==> config.mk <==
export PLATFORM = ihp-sg13g2
export DESIGN_NAME = serial_minority_tally
export DESIGN_NICKNAME = d
export VERILOG_FILES = /design/src/rtl/tally_pkg.sv /design/src/rtl/ballot_shift_counter.sv /design/src/rtl/serial_minority_tally.sv
export SDC_FILE = /design/constraint.sdc
export NUM_CORES = 1
export LEC_CHECK = 0
export ABC_AREA = 1
export BUFFER_PORTS_ARGS = -buffer_cell sg13g2_buf_2
export CAP_MARGIN = 20
export CELL_PAD_IN_SITES_DETAIL_PLACEMENT = 0
export CELL_PAD_IN_SITES_GLOBAL_PLACEMENT = 1
export CORE_AREA = 35 35 98 101
export DETAILED_ROUTE_END_ITERATION = 6
export DIE_AREA = 0 0 133 136
export PLACE_DENSITY = 0.73
export SYNTH_ARGS = -nofsm -noshare
export SYNTH_HDL_FRONTEND = slang
export SYNTH_SLANG_ARGS = --single-unit
==> constraint.sdc <==
create_clock -name clock -period 0.95 [get_ports clock]
set_input_delay 0.19 -clock clock [delete_from_list [all_inputs] [get_ports clock]]
set_output_delay 0.19 -clock clock [all_outputs]
set_load 0.03 [all_outputs]
==> src/rtl/tally_pkg.sv <==
// Shared types and helpers for the serial minority tally.
package tally_pkg;

    typedef enum logic {
        COLLECT = 1'b0,
        DONE    = 1'b1
    } tally_state_t;

    // Minority verdict: strictly fewer than half of n voted yes.
    function automatic logic minority_of(input int unsigned count, input int unsigned n);
        return ((2 * count) < n);
    endfunction

endpackage

==> src/rtl/ballot_shift_counter.sv <==
// Ballot index counter, ballot vector and ones accumulator for one round.
// The first accepted ballot lands in bit N-1, the last one in bit 0.
module ballot_shift_counter
    import tally_pkg::*;
#(
    parameter int N  = 5,
    parameter int CW = $clog2(N + 1)
) (
    input  logic          clock,
    input  logic          clear_i,
    input  logic          enable_i,
    input  logic          bit_i,
    output logic [N-1:0]  votes_o,
    output logic [CW-1:0] ones_o,
    output logic [CW-1:0] idx_o,
    output logic          last_o
);

    logic [N-1:0]  votes_q, votes_d;
    logic [CW-1:0] ones_q,  ones_d;
    logic [CW-1:0] idx_q,   idx_d;

    // Next-state: clear wins over a ballot write; the slot is picked by idx.
    always_comb begin
        votes_d = votes_q;
        ones_d  = ones_q;
        idx_d   = idx_q;
        if (clear_i) begin
            votes_d = '0;
            ones_d  = '0;
            idx_d   = '0;
        end else if (enable_i) begin
            for (int i = 0; i < N; i++) begin
                if (CW'(N - 1 - i) == idx_q) begin
                    votes_d[i] = bit_i;
                end
            end
            ones_d = ones_q + CW'(bit_i);
            idx_d  = idx_q + CW'(1);
        end
    end

    // Round registers.
    always_ff @(posedge clock) begin
        votes_q <= votes_d;
        ones_q  <= ones_d;
        idx_q   <= idx_d;
    end

    assign votes_o = votes_q;
    assign ones_o  = ones_q;
    assign idx_o   = idx_q;
    assign last_o  = (idx_q == CW'(N - 1));

endmodule

==> src/rtl/serial_minority_tally.sv <==
// Serial ballot collector: gathers N ballots over a valid/ready link, then
// presents the vector, the ones count and the minority/majority verdicts
// until the consumer acknowledges or the round is aborted.
module serial_minority_tally
    import tally_pkg::*;
#(
    parameter  int N  = 5,
    localparam int CW = $clog2(N + 1)
) (
    input  logic          clock,
    input  logic          reset,
    input  logic          vote_valid,
    input  logic          vote_bit,
    output logic          vote_ready,
    input  logic          abort,
    output logic          result_valid,
    input  logic          result_ack,
    output logic [N-1:0]  votes,
    output logic [CW-1:0] ones_count,
    output logic          y,
    output logic          majority
);

    tally_state_t state_q, state_d;

    logic          accept;
    logic          clear;
    logic          last;
    logic [CW-1:0] idx;

    // Abort beats a ballot offered in the same cycle.
    assign accept = vote_valid && vote_ready && !abort;
    assign clear  = reset || abort || ((state_q == DONE) && result_ack);

    ballot_shift_counter #(
        .N  (N),
        .CW (CW)
    ) u_counter (
        .clock    (clock),
        .clear_i  (clear),
        .enable_i (accept),
        .bit_i    (vote_bit),
        .votes_o  (votes),
        .ones_o   (ones_count),
        .idx_o    (idx),
        .last_o   (last)
    );

    // State register with synchronous reset.
    always_ff @(posedge clock) begin
        if (reset) begin
            state_q <= COLLECT;
        end else begin
            state_q <= state_d;
        end
    end

    // Next-state: last accepted ballot closes the round; ack or abort reopens it.
    always_comb begin
        state_d = state_q;
        if (abort) begin
            state_d = COLLECT;
        end else begin
            case (state_q)
                COLLECT: if (accept && last) state_d = DONE;
                DONE:    if (result_ack)     state_d = COLLECT;
                default: state_d = COLLECT;
            endcase
        end
    end

    // Outputs depend only on registered state, so no input-to-handshake paths.
    always_comb begin
        vote_ready   = (state_q == COLLECT);
        result_valid = (state_q == DONE);
        y            = minority_of(int'(ones_count), N);
        majority     = ((2 * int'(ones_count)) > N);
    end

    logic unused_idx;
    assign unused_idx = ^idx;

endmodule

After elaboration in Yosys (flattened, before gate mapping). Cells that the tools add are included.

Register bits after elaboration: 12. Output and inout bits: 12.

$add $sub $neg: 2. Magnitude comparators: 2. Equality and inequality tests: 5. Mux-type cells: 3. Bitwise logic cells: 1. Reduce and logical (&&, ||, !) cells: 14.

Operators by type and width (count): $reduce_and 2->1 (5); $eq 2x3->1 const A (2); $gt 4x3->1 const B (1); $logic_and 1x1->1 (4); $lt 4x3->1 const B (1); $add 3x1->3 (1); $add 3x1->3 const B (1); $eq 1x3->1 const A (1); $eq 3x3->1 const A (1); $eq 3x3->1 const B (1); $logic_not 3->1 (1); $logic_or 1x1->1 (2); $mux 1 (2); $pmux 1 s2 (1); $reduce_or 2->1 (1); $logic_not 1->1 (1); $not 1->1 (1).

Depth between registers and ports, before layout. Gate-level depths: netlist (run 1).

Word-level depth: 6. Gate-level depth with buffers: 6. Gate-level depth less buffers: 6.

Modules after synthesis. From an unflattened synthesis (run 1), not the netlist that was laid out.

Cell total of the unflattened synthesis: 74. Area, all modules: 1123.1 um2.

Modules (own cells, without submodules): ballot_shift_counter (instances 1, cells each 62, area each 967.1 um2, seq. area each 538.9 um2); serial_minority_tally (instances 1, cells each 12, area each 156.0 um2, seq. area each 49.0 um2).

Least setup slack after synthesis (run 1). No wires, ideal clock.

Kind: reg-to-output. Start point: register u_counter.ones_q[1] (netlist: u_counter.ones_o[1]). End point: output majority. Data arrival time: 0.780 ns. Setup slack: -0.020 ns. Stages on the path, launching flop included: 5. Cells stage by stage: dfrbpq_1 -> nand2_1 -> inv_1 -> nor2_1 -> inv_1.

Longest elaborated chain between the ends: 1.

Ends and longest elaborated chain: from (decl) (line ballot_shift_counter.sv:20) `logic [CW-1:0] ones_q, ones_d;`; from (signal assigned) (line ballot_shift_counter.sv:46) `ones_q <= ones_d;`; $gt 4x3->1 (line serial_minority_tally.sv:77) `majority = ((2 * int'(ones_count)) > N);`; to (decl) (line serial_minority_tally.sv:21) `output logic majority`.

Every way passes these cells.

Worst setup path after layout (run 1).
Start point: register u_counter.ones_q[0] (netlist: u_counter.ones_o[0]). End point: output majority.

Same word-level chain as after synthesis.

==> results of run 1 <==
==> stage by stage <==
stage,util (%),TNS [ns],setup slack (ns),instances
2_1_floorplan,-,0,0.0382,94
3_5_place_dp,38.4,0,0.0413,115
4_1_cts,39.1,0,0.0458,118
6_report,39.1,0,0.0693,118
3_3_place_gp,38.4,0,0.0510,115
5_1_grt,39.1,-0.0236,-0.00980,118
==> how the worst min path moves through the flow <==
stage	startpoint	end	slack, ns	cells past startpoint
floorplan	u_counter.idx_o[1]$_SDFFE_PP0P_	u_counter.idx_o[1]$_SDFFE_PP0P_	0.30	2
global placement	u_counter.ones_o[1]$_SDFFE_PP0P_	u_counter.ones_o[1]$_SDFFE_PP0P_	0.31	2
detailed placement	u_counter.ones_o[1]$_SDFFE_PP0P_	u_counter.ones_o[1]$_SDFFE_PP0P_	0.31	2
CTS	reset	result_valid$_SDFF_PP0_	0.20	4
global route	reset	result_valid$_SDFF_PP0_	0.20	4
finish	reset	result_valid$_SDFF_PP0_	0.20	4
==> registers in the layout, summed over array words and instances (netlist names) <==
name,flops
u_counter.votes_o,5
u_counter.ones_o,3
u_counter.idx_o,3
result_valid,1
==> metal layers <==
layer,track usage (%),part of all wire [%],vias to the layer above
Metal1,-,-,333
Metal2,4.72,61,231
Metal3,3.11,39,2
Metal4,0,0.086,0
Metal5,0,0,-
==> power by group through the flow <==
stage | clock, uW | combinational [uW] | sequential [uW]
final | 168 | 59.5 | 683
after global routing | 191 | 67.4 | 681
after CTS | 175 | 59.9 | 683
after detailed placement | 0 | 59.7 | 698
after global placement | 0 | 59.1 | 698
after floorplan | 0 | 36.2 | 700
==> worst reg2reg max path: cells and delay by family (launching register included) <==
family,cells,stage delay [ns]
buf+inv,2,0.23
simple gates,4,0.32
flops,1,0.23
==> cells by family (layout without fill, tap and decap cells) <==
family                 count (synthesis)  count (layout)  synth area share [%]
and+or+nand+nor                       48              48                  35.9
buffers and inverters                 15              39                  8.70
DFF                                   12              12                  49.5
AOI/OAI and AO/OA                      7               7                  5.34
other                                  1              12                 0.611
==> cells in the mapped netlist <==
| master | count |
|---|---|
| a21oi_1 | 5 |
| buf_8 | 1 |
| dfrbpq_1 | 12 |
| inv_1 | 12 |
| inv_2 | 2 |
| nand2_1 | 13 |
| nand2b_1 | 6 |
| nand3_1 | 6 |
| nand4_1 | 6 |
| nor2_1 | 8 |
| nor2b_1 | 5 |
| nor2b_2 | 1 |
| nor3_1 | 1 |
| nor3_2 | 2 |
| o21ai_1 | 2 |
| tiehi | 1 |
==> area by class of cell <==
cell class	instances	area (um^2)	share of cell area [%]
Inverter	14	81.6	5.49
Clock buffer	3	27.2	1.83
Timing Repair Buffer	22	209	14.0
Tie cell	12	87.1	5.86
Sequential cell	12	588	39.6
Multi-Input combinational cell	55	494	33.2
==> results.yml, run 1 <==
outcome:
  status: "finished, final reports clean"
layout:
  fin_area_um2: 1490
  final_cell_mix: "buf_2, nand2_1, dfrbpq_1, tiehi, inv_1"
  num_antenna_cells: 0
  area_delta_synth_final_pct: 25.0
  final_common_cell: "buf_2"
  nFillCells: 251
  nets: 126
  drive_gt1_share_pct: 24.6
clocking:
  cts_setup_buffers: 0
  h-tree-depth: 1
  cts_resized: 0
  cts_hold_buf: 0
  ctsLongestPathBuffers: 2
  cts_num_sinks: 12
  clk_pin_slew_ns: 0.07
  cts_root_buffer: "buf_2"
  cts_tree: "built"
  clkLatencyLatePin_ns: 0.17
  cts_inserted_buffers: 3
power_and_ir_drop:
  p_sw_share_pct: 15.6
  powerDensity_nw_per_um2: 613
  pwr-share-clk_pct: 18.5
  sequentialPowerShare_pct: 75.0
  peakVddDrop_mv: 5.85
  switchingPower_uw: 142
  leakagePower_uw: 0.149
  cellInternalPower_uw: 769
  combPwrFrac_pct: 6.5
  p_total_uw: 911
setup_path:
  startpoint: "u_counter.ones_o[0]$_SDFFE_PP0P_"
  rrSetupSlack_ns: 0.07
  cp-start-kind: "register"
  cp_max_fo: 4
  critPathMaxStageDelay_ns: 0.22
  cp_num_buf_inv: 3
  cp.depth: 5
  reg2regPathDepth: 6
  crit_path_top_delay_cell: "dfrbpq_1"
  required_ns: 0.76
  cp_top_family: "flip-flops"
  crit_end: "majority"
  r2r-end: "u_counter.ones_o[1]$_SDFFE_PP0P_"
  crit_chain: "nand2_1 -> inv_1 -> nor2_2 -> inv_1 -> buf_2"
  crit_top_cell: "inv_1"
  cp-end-kind: "output pin"
  r2r-start: "result_valid$_SDFF_PP0_"
  arrival_ns: 0.69
  worstSetupPathType: "register to output pin"
detailed_routing:
  antenna_left: 0
  via_count: 566
  vias_per_cell: 4.80
  first_pass_iters: 2
  routedWlPerCell_um: 19.8
  wl_metal3_um: 914
  drc: 0
  drt_iter0_markers: 15
  wl_um: 2340
  wl_metal2_um: 1420
  dr_wl_metal4_um: 2
logic_synthesis:
  synthTopCellsByArea: "dfrbpq_1, nand2_1, inv_1"
  synth_seq_cells: 12
  syn-instance-count: 83
  synth_seq_area_share_pct: 49.5
  yosysUniqueCellTypes: 16
  synth_area_um2: 1190
  postSynthAreaPerCell_um2: 14.3
  yosys_warnings: 1
  synth_top_area_share_pct: 49.5
  yosys.area.top_type: "dfrbpq_1"
sta:
  fmaxAchievable_mhz: 1140
  hold_viol_final: 0
  rsz0062_at_grt: "yes"
  tightest_slew_ns: 0.160
  slew-limit-headroom_pct: 93.6
  fin_worst_skew_ns: 0.000502
  fin_crit_sh_pct: 92.7
  setup_viol: 0
  drv_fanout: 0
  period_minus_slack_ns: 0.881
  slew_violations: 0
  holdWs_ns: 0.202
placement:
  hpwl_um: 1980
  io_buffers: 17
  placed_area_um2: 1460
  gp_congestion: 0.469
grt:
  grt_usage_pct: 1.91
  grt_pass1_wl_um: 3720
  grt.overflow.total: 0
  antenna_found_initial: 0
  grt_pass1_vias: 612
  grt_max_degree: 9
floorplan:
  initial_utilization_pct: 31.3
  die_h_um: 136
  tapCellCount: 0
  core-area_um2: 3800
  die_area_um2: 18100
  die_x_um: 133
  num_rows: 16
  ios: 18
worst_hold_path:
  hold_class: "input port to register"
flow_run:
  cap_violations: 0
Power figures use the tool's default switching activity.
==> inputs of run 2 (changes only) <==
==> constraint.sdc (replaced) <==
create_clock -name clock -period 1.1 [get_ports clock]
set_input_delay 0 -clock clock [delete_from_list [all_inputs] [get_ports clock]]
set_output_delay 0 -clock clock [all_outputs]
set_load 0.03 [all_outputs]
==> results.yml, run 2 (synthesis gave the netlist of run 1 again) <==
outcome:
  status: "finished, final reports clean"
floorplan:
  initial_utilization_pct: 31.3
  die_h_um: 136
  ios: 18
  die_area_um2: 18100
  num_rows: 16
  tapCellCount: 0
  core-area_um2: 3800
  die_x_um: 133
sta:
  tightest_slew_ns: 0.180
  slew-limit-headroom_pct: 92.8
  fin_worst_skew_ns: 0.00183
  finalSetupTns_ns: 0
  slew_violations: 0
  rsz0062_at_grt: "no"
  setup_viol: 0
  drv_fanout: 0
  fin_crit_sh_pct: 86.1
  period_minus_slack_ns: 0.947
  hold_viol_final: 0
  fmaxAchievable_mhz: 1060
grt:
  grt_pass1_vias: 561
  grt.overflow.total: 0
  grt_max_degree: 9
  grt_usage_pct: 1.85
  grt_pass1_wl_um: 3540
  antenna_found_initial: 0
layout:
  num_antenna_cells: 0
  final_common_cell: "buf_2"
  largest_register_ffs: 5
  final_cell_mix: "buf_2, nand2_1, inv_1, dfrbpq_1, tiehi"
  instances_no_fill: 116
  utilization_pct: 38.1
  area_delta_synth_final_pct: 21.8
  drive_gt1_share_pct: 21.6
  nets: 124
setup_path:
  cp_num_buf_inv: 2
  arrival_ns: 1.00
  cp-end-kind: "register"
  worstSetupPathType: "register to register"
  r2r-start: "result_valid$_SDFF_PP0_"
  critPathMaxStageDelay_ns: 0.22
  rrSetupSlack_ns: 0.15
  required_ns: 1.15
  crit_path_top_delay_cell: "dfrbpq_1"
  cp-start-kind: "register"
  cp_top_family: "simple AND/OR/NAND/NOR gates"
  startpoint: "result_valid$_SDFF_PP0_"
  cp_max_fo: 8
  crit_chain: "nor3_2 -> buf_1 -> inv_1 -> nor3_2 -> nor2_1 -> nor2_1"
detailed_routing:
  drt_iter0_markers: 17
  antenna_left: 0
  dr_wl_metal4_um: 35
  vias_per_cell: 4.82
  drc: 0
  wl_metal2_um: 1450
  wl_metal3_um: 850
  via_count: 559
  wl_um: 2330
  first_pass_iters: 4
  routedWlPerCell_um: 20.1
clocking:
  h-tree-depth: 1
  clk_pin_slew_ns: 0.07
  cts_setup_buffers: 0
  cts_inserted_buffers: 3
  ctsLongestPathBuffers: 2
  clkLatencyLatePin_ns: 0.17
  cts_resized: 0
  cts_tree: "built"
  cts_root_buffer: "buf_2"
  cts_num_sinks: 12
  cts_hold_buf: 0
placement:
  placedCellCount: 113
  hpwl_um: 1920
  gp_congestion: 0.461
  io_buffers: 17
power_and_ir_drop:
  peakVddDrop_mv: 2.79
  pwr-share-clk_pct: 18.5
  powerDensity_nw_per_um2: 540
  leakagePower_uw: 0.151
  sequentialPowerShare_pct: 75.5
  p_total_uw: 781
  cellInternalPower_uw: 660
  p_sw_share_pct: 15.5
  combPwrFrac_pct: 6.0
  switchingPower_uw: 121
flow_run:
  cap_violations: 0
worst_hold_path:
  hp-start: "reset"
  hold_class: "input port to register"
[run 2: changes by cell type in the layout (fill, tap and decap cells not counted)]
cell and delta:
buf_2 -1, buf_8 -1, inv_1 +1, inv_2 -1, nor2_1 +1, nor2_2 -1
[run 2: final cells by class]
cell class,instances,area [um^2]
Inverter,14,79.8
Clock buffer,3,27.2
Sequential cell,12,588
Fill cell,249,2360
Multi-Input combinational cell,55,490
Tie cell,12,87.1
Timing Repair Buffer,20,176
[run 2: per-layer routing]
metal,vias to the layer above,share of wire (%),track usage [%]
Metal5,-,0,0
Metal4,0,1.5,0
Metal3,8,36,2.70
Metal2,224,62,4.99
Metal1,327,-,-
[run 2: worst min-delay path, stage by stage]
cell,delay (ns)
buf_2,0.05
nor2_1,0.04
inv_1,0.03
a21oi_1,0.03
[run 2: power by group through the flow]
| stage | sequential, uW | combinational, uW | clock [uW] |
|---|---|---|---|
| global placement | 603 | 46.4 | 0 |
| finish | 590 | 46.6 | 144 |
| detailed placement | 603 | 46.1 | 0 |
| global route | 588 | 52.6 | 166 |
| CTS | 589 | 46.4 | 155 |
| floorplan | 604 | 31.3 | 0 |
[run 2: path summary, 6_finish.rpt]
check	to	cells after the start
min reg2reg	u_counter.ones_o[1]$_SDFFE_PP0P_	2
max	u_counter.ones_o[1]$_SDFFE_PP0P_	6
min	result_valid$_SDFF_PP0_	4
max reg2reg	u_counter.ones_o[1]$_SDFFE_PP0P_	6
[run 2: through the flow]
stage | instance area (um^2) | hold WS (ns) | setup WS (ns)
after global routing | 1450 | 0.0120 | 0.0512
final | 1450 | 0.00935 | 0.153
after detailed placement | 1420 | 0.193 | 0.184
after global placement | 1420 | 0.187 | 0.193
after CTS | 1450 | 0.00216 | 0.154
after floorplan | 1270 | 0.114 | 0.131
==> inputs of run 3 (changes only) <==
--- a/config.mk
+++ b/config.mk
@@ -13,7 +13,7 @@
 export CORE_AREA = 35 35 98 101
 export DETAILED_ROUTE_END_ITERATION = 6
 export DIE_AREA = 0 0 133 136
-export PLACE_DENSITY = 0.73
+export PLACE_DENSITY = 0.65
 export SYNTH_ARGS = -nofsm -noshare
 export SYNTH_HDL_FRONTEND = slang
 export SYNTH_SLANG_ARGS = --single-unit
==> results.yml, run 3 (synthesis gave the netlist of run 1 again) <==
power_and_ir_drop:
  p_sw_share_pct: 16.0
  combPwrFrac_pct: 6.2
  peakVddDrop_mv: 2.10
  leakagePower_uw: 0.149
  cellInternalPower_uw: 662
  powerDensity_nw_per_um2: 538
  sequentialPowerShare_pct: 74.9
  pwr-share-clk_pct: 18.9
  switchingPower_uw: 126
grt:
  grt_pass1_wl_um: 3740
  grt_pass1_vias: 606
  grt_max_degree: 9
  antenna_found_initial: 0
  grt.overflow.total: 0
  grt_usage_pct: 1.93
floorplan:
  tapCellCount: 0
  die_x_um: 133
  die_area_um2: 18100
  initial_utilization_pct: 31.3
  num_rows: 16
  core-area_um2: 3800
  die_h_um: 136
  ios: 18
setup_path:
  cp_max_fo: 8
  cp_num_buf_inv: 2
  worstSetupPathType: "register to register"
  crit_path_top_delay_cell: "dfrbpq_1"
  rrSetupSlack_ns: 0.17
  cp-start-kind: "register"
  r2r-start: "result_valid$_SDFF_PP0_"
  required_ns: 1.16
  r2r-end: "u_counter.ones_o[1]$_SDFFE_PP0P_"
  cp_top_family: "simple AND/OR/NAND/NOR gates"
  reg2regPathDepth: 6
  critPathMaxStageDelay_ns: 0.22
  crit_chain: "nor3_2 -> buf_1 -> inv_1 -> nor3_2 -> nor2_1 -> nor2_1"
  arrival_ns: 0.99
  cp-end-kind: "register"
clocking:
  h-tree-depth: 1
  cts_tree: "built"
  cts_inserted_buffers: 3
  clkLatencyLatePin_ns: 0.17
  cts_num_sinks: 12
  cts_root_buffer: "buf_2"
  cts_setup_buffers: 0
  clk_pin_slew_ns: 0.07
  ctsLongestPathBuffers: 2
worst_hold_path:
  min_path_cells: 4
  hp-start: "abort"
  worstHoldEndpoint: "result_valid$_SDFF_PP0_"
  hold_class: "input port to register"
placement:
  gp_congestion: 0.461
  placedCellCount: 113
  hpwl_um: 1940
  io_buffers: 17
detailed_routing:
  routedWlPerCell_um: 20.3
  drc: 0
  via_count: 561
  drt_iter0_markers: 6
  first_pass_iters: 3
  vias_per_cell: 4.79
  wl_um: 2380
  antenna_left: 0
sta:
  fmaxAchievable_mhz: 1070
  slew_violations: 0
  slew-limit-headroom_pct: 93.0
  hold_viol_final: 0
  period_minus_slack_ns: 0.933
  tightest_slew_ns: 0.174
  finalSetupTns_ns: 0
  fin_worst_skew_ns: 0.00267
  drv_fanout: 0
  fin_crit_sh_pct: 84.8
  holdWs_ns: 0.0178
  rsz0062_at_grt: "no"
  setup_viol: 0
layout:
  drive_gt1_share_pct: 22.2
  area_delta_synth_final_pct: 23.4
  final_common_cell: "buf_2"
  instances_no_fill: 117
  largest_register_ffs: 5
  final_cell_mix: "buf_2, nand2_1, inv_1, dfrbpq_1, tiehi"
  num_antenna_cells: 0
  nets: 125
flow_run:
  cap_violations: 0
outcome:
  status: "finished, final reports clean"
==> run 3: cell types whose count changed in the layout (fill, tap and decap cells not counted), sizes merged <==
cell and change:
dlygate4sd3 +1
==> run 3: cell type report <==
| type | instances | area (um^2) |
|---|---|---|
| fill | 255 | 2340 |
| sequential | 12 | 588 |
| multi-input combinational | 55 | 490 |
| timing repair buffer | 21 | 194 |
| tie | 12 | 87.1 |
| inverter | 14 | 79.8 |
| clock buffer | 3 | 27.2 |
==> run 3: per-stage QoR <==
step / total power [uW] / setup slack, ns / util [%] / cell area, um^2
2_1_floorplan: 636 / 0.131 / - / 1270
3_3_place_gp: 649 / 0.180 / 37.4 / 1420
3_5_place_dp: 649 / 0.181 / 37.4 / 1420
4_1_cts: 799 / 0.149 / 38.5 / 1470
5_1_grt: 820 / 0.0432 / 38.5 / 1470
6_report: 788 / 0.167 / 38.5 / 1470
==> run 3: how the worst max path moves through the flow <==
| stage | endpoint | slack (ns) | depth (start not counted) | from |
|---|---|---|---|---|
| floorplan | u_counter.idx_o[0]$_SDFFE_PP0P_ | 0.13 | 5 | result_valid$_SDFF_PP0_ |
| global placement | u_counter.ones_o[1]$_SDFFE_PP0P_ | 0.18 | 6 | result_valid$_SDFF_PP0_ |
| detailed placement | u_counter.ones_o[1]$_SDFFE_PP0P_ | 0.18 | 6 | result_valid$_SDFF_PP0_ |
| CTS | u_counter.ones_o[1]$_SDFFE_PP0P_ | 0.15 | 6 | result_valid$_SDFF_PP0_ |
| global route | u_counter.votes_o[1]$_SDFFE_PP0P_ | 0.04 | 5 | result_valid$_SDFF_PP0_ |
| finish | u_counter.ones_o[1]$_SDFFE_PP0P_ | 0.17 | 6 | result_valid$_SDFF_PP0_ |
==> run 3: tightest hold or removal path, stage by stage <==
cell and delay [ns]:
buf_2 0.06, nor2_1 0.05, inv_1 0.03, a21oi_1 0.03
==> run 3: repair_timing <==
| action | in CTS | in global routing |
|---|---|---|
| hold buffers | 1 | 0 |
| endpoints found under the hold margin | 1 | 0 |
| gates resized for setup | 0 | 0 |
==> run 3: power groups by stage <==
stage / combinational (uW) / sequential, uW / clock, uW
finish: 48.8 / 590 / 149
global route: 55.8 / 588 / 176
CTS: 48.7 / 589 / 161
detailed placement: 46.4 / 603 / 0
global placement: 46.7 / 603 / 0
floorplan: 31.3 / 604 / 0
==> run 3: routing by layer <==
layer	vias to the layer above	track usage [%]	routed length, um
Metal3	2	2.93	965
Metal4	0	0	10
Metal5	-	0	0
Metal2	229	5.05	1400
Metal1	330	-	-
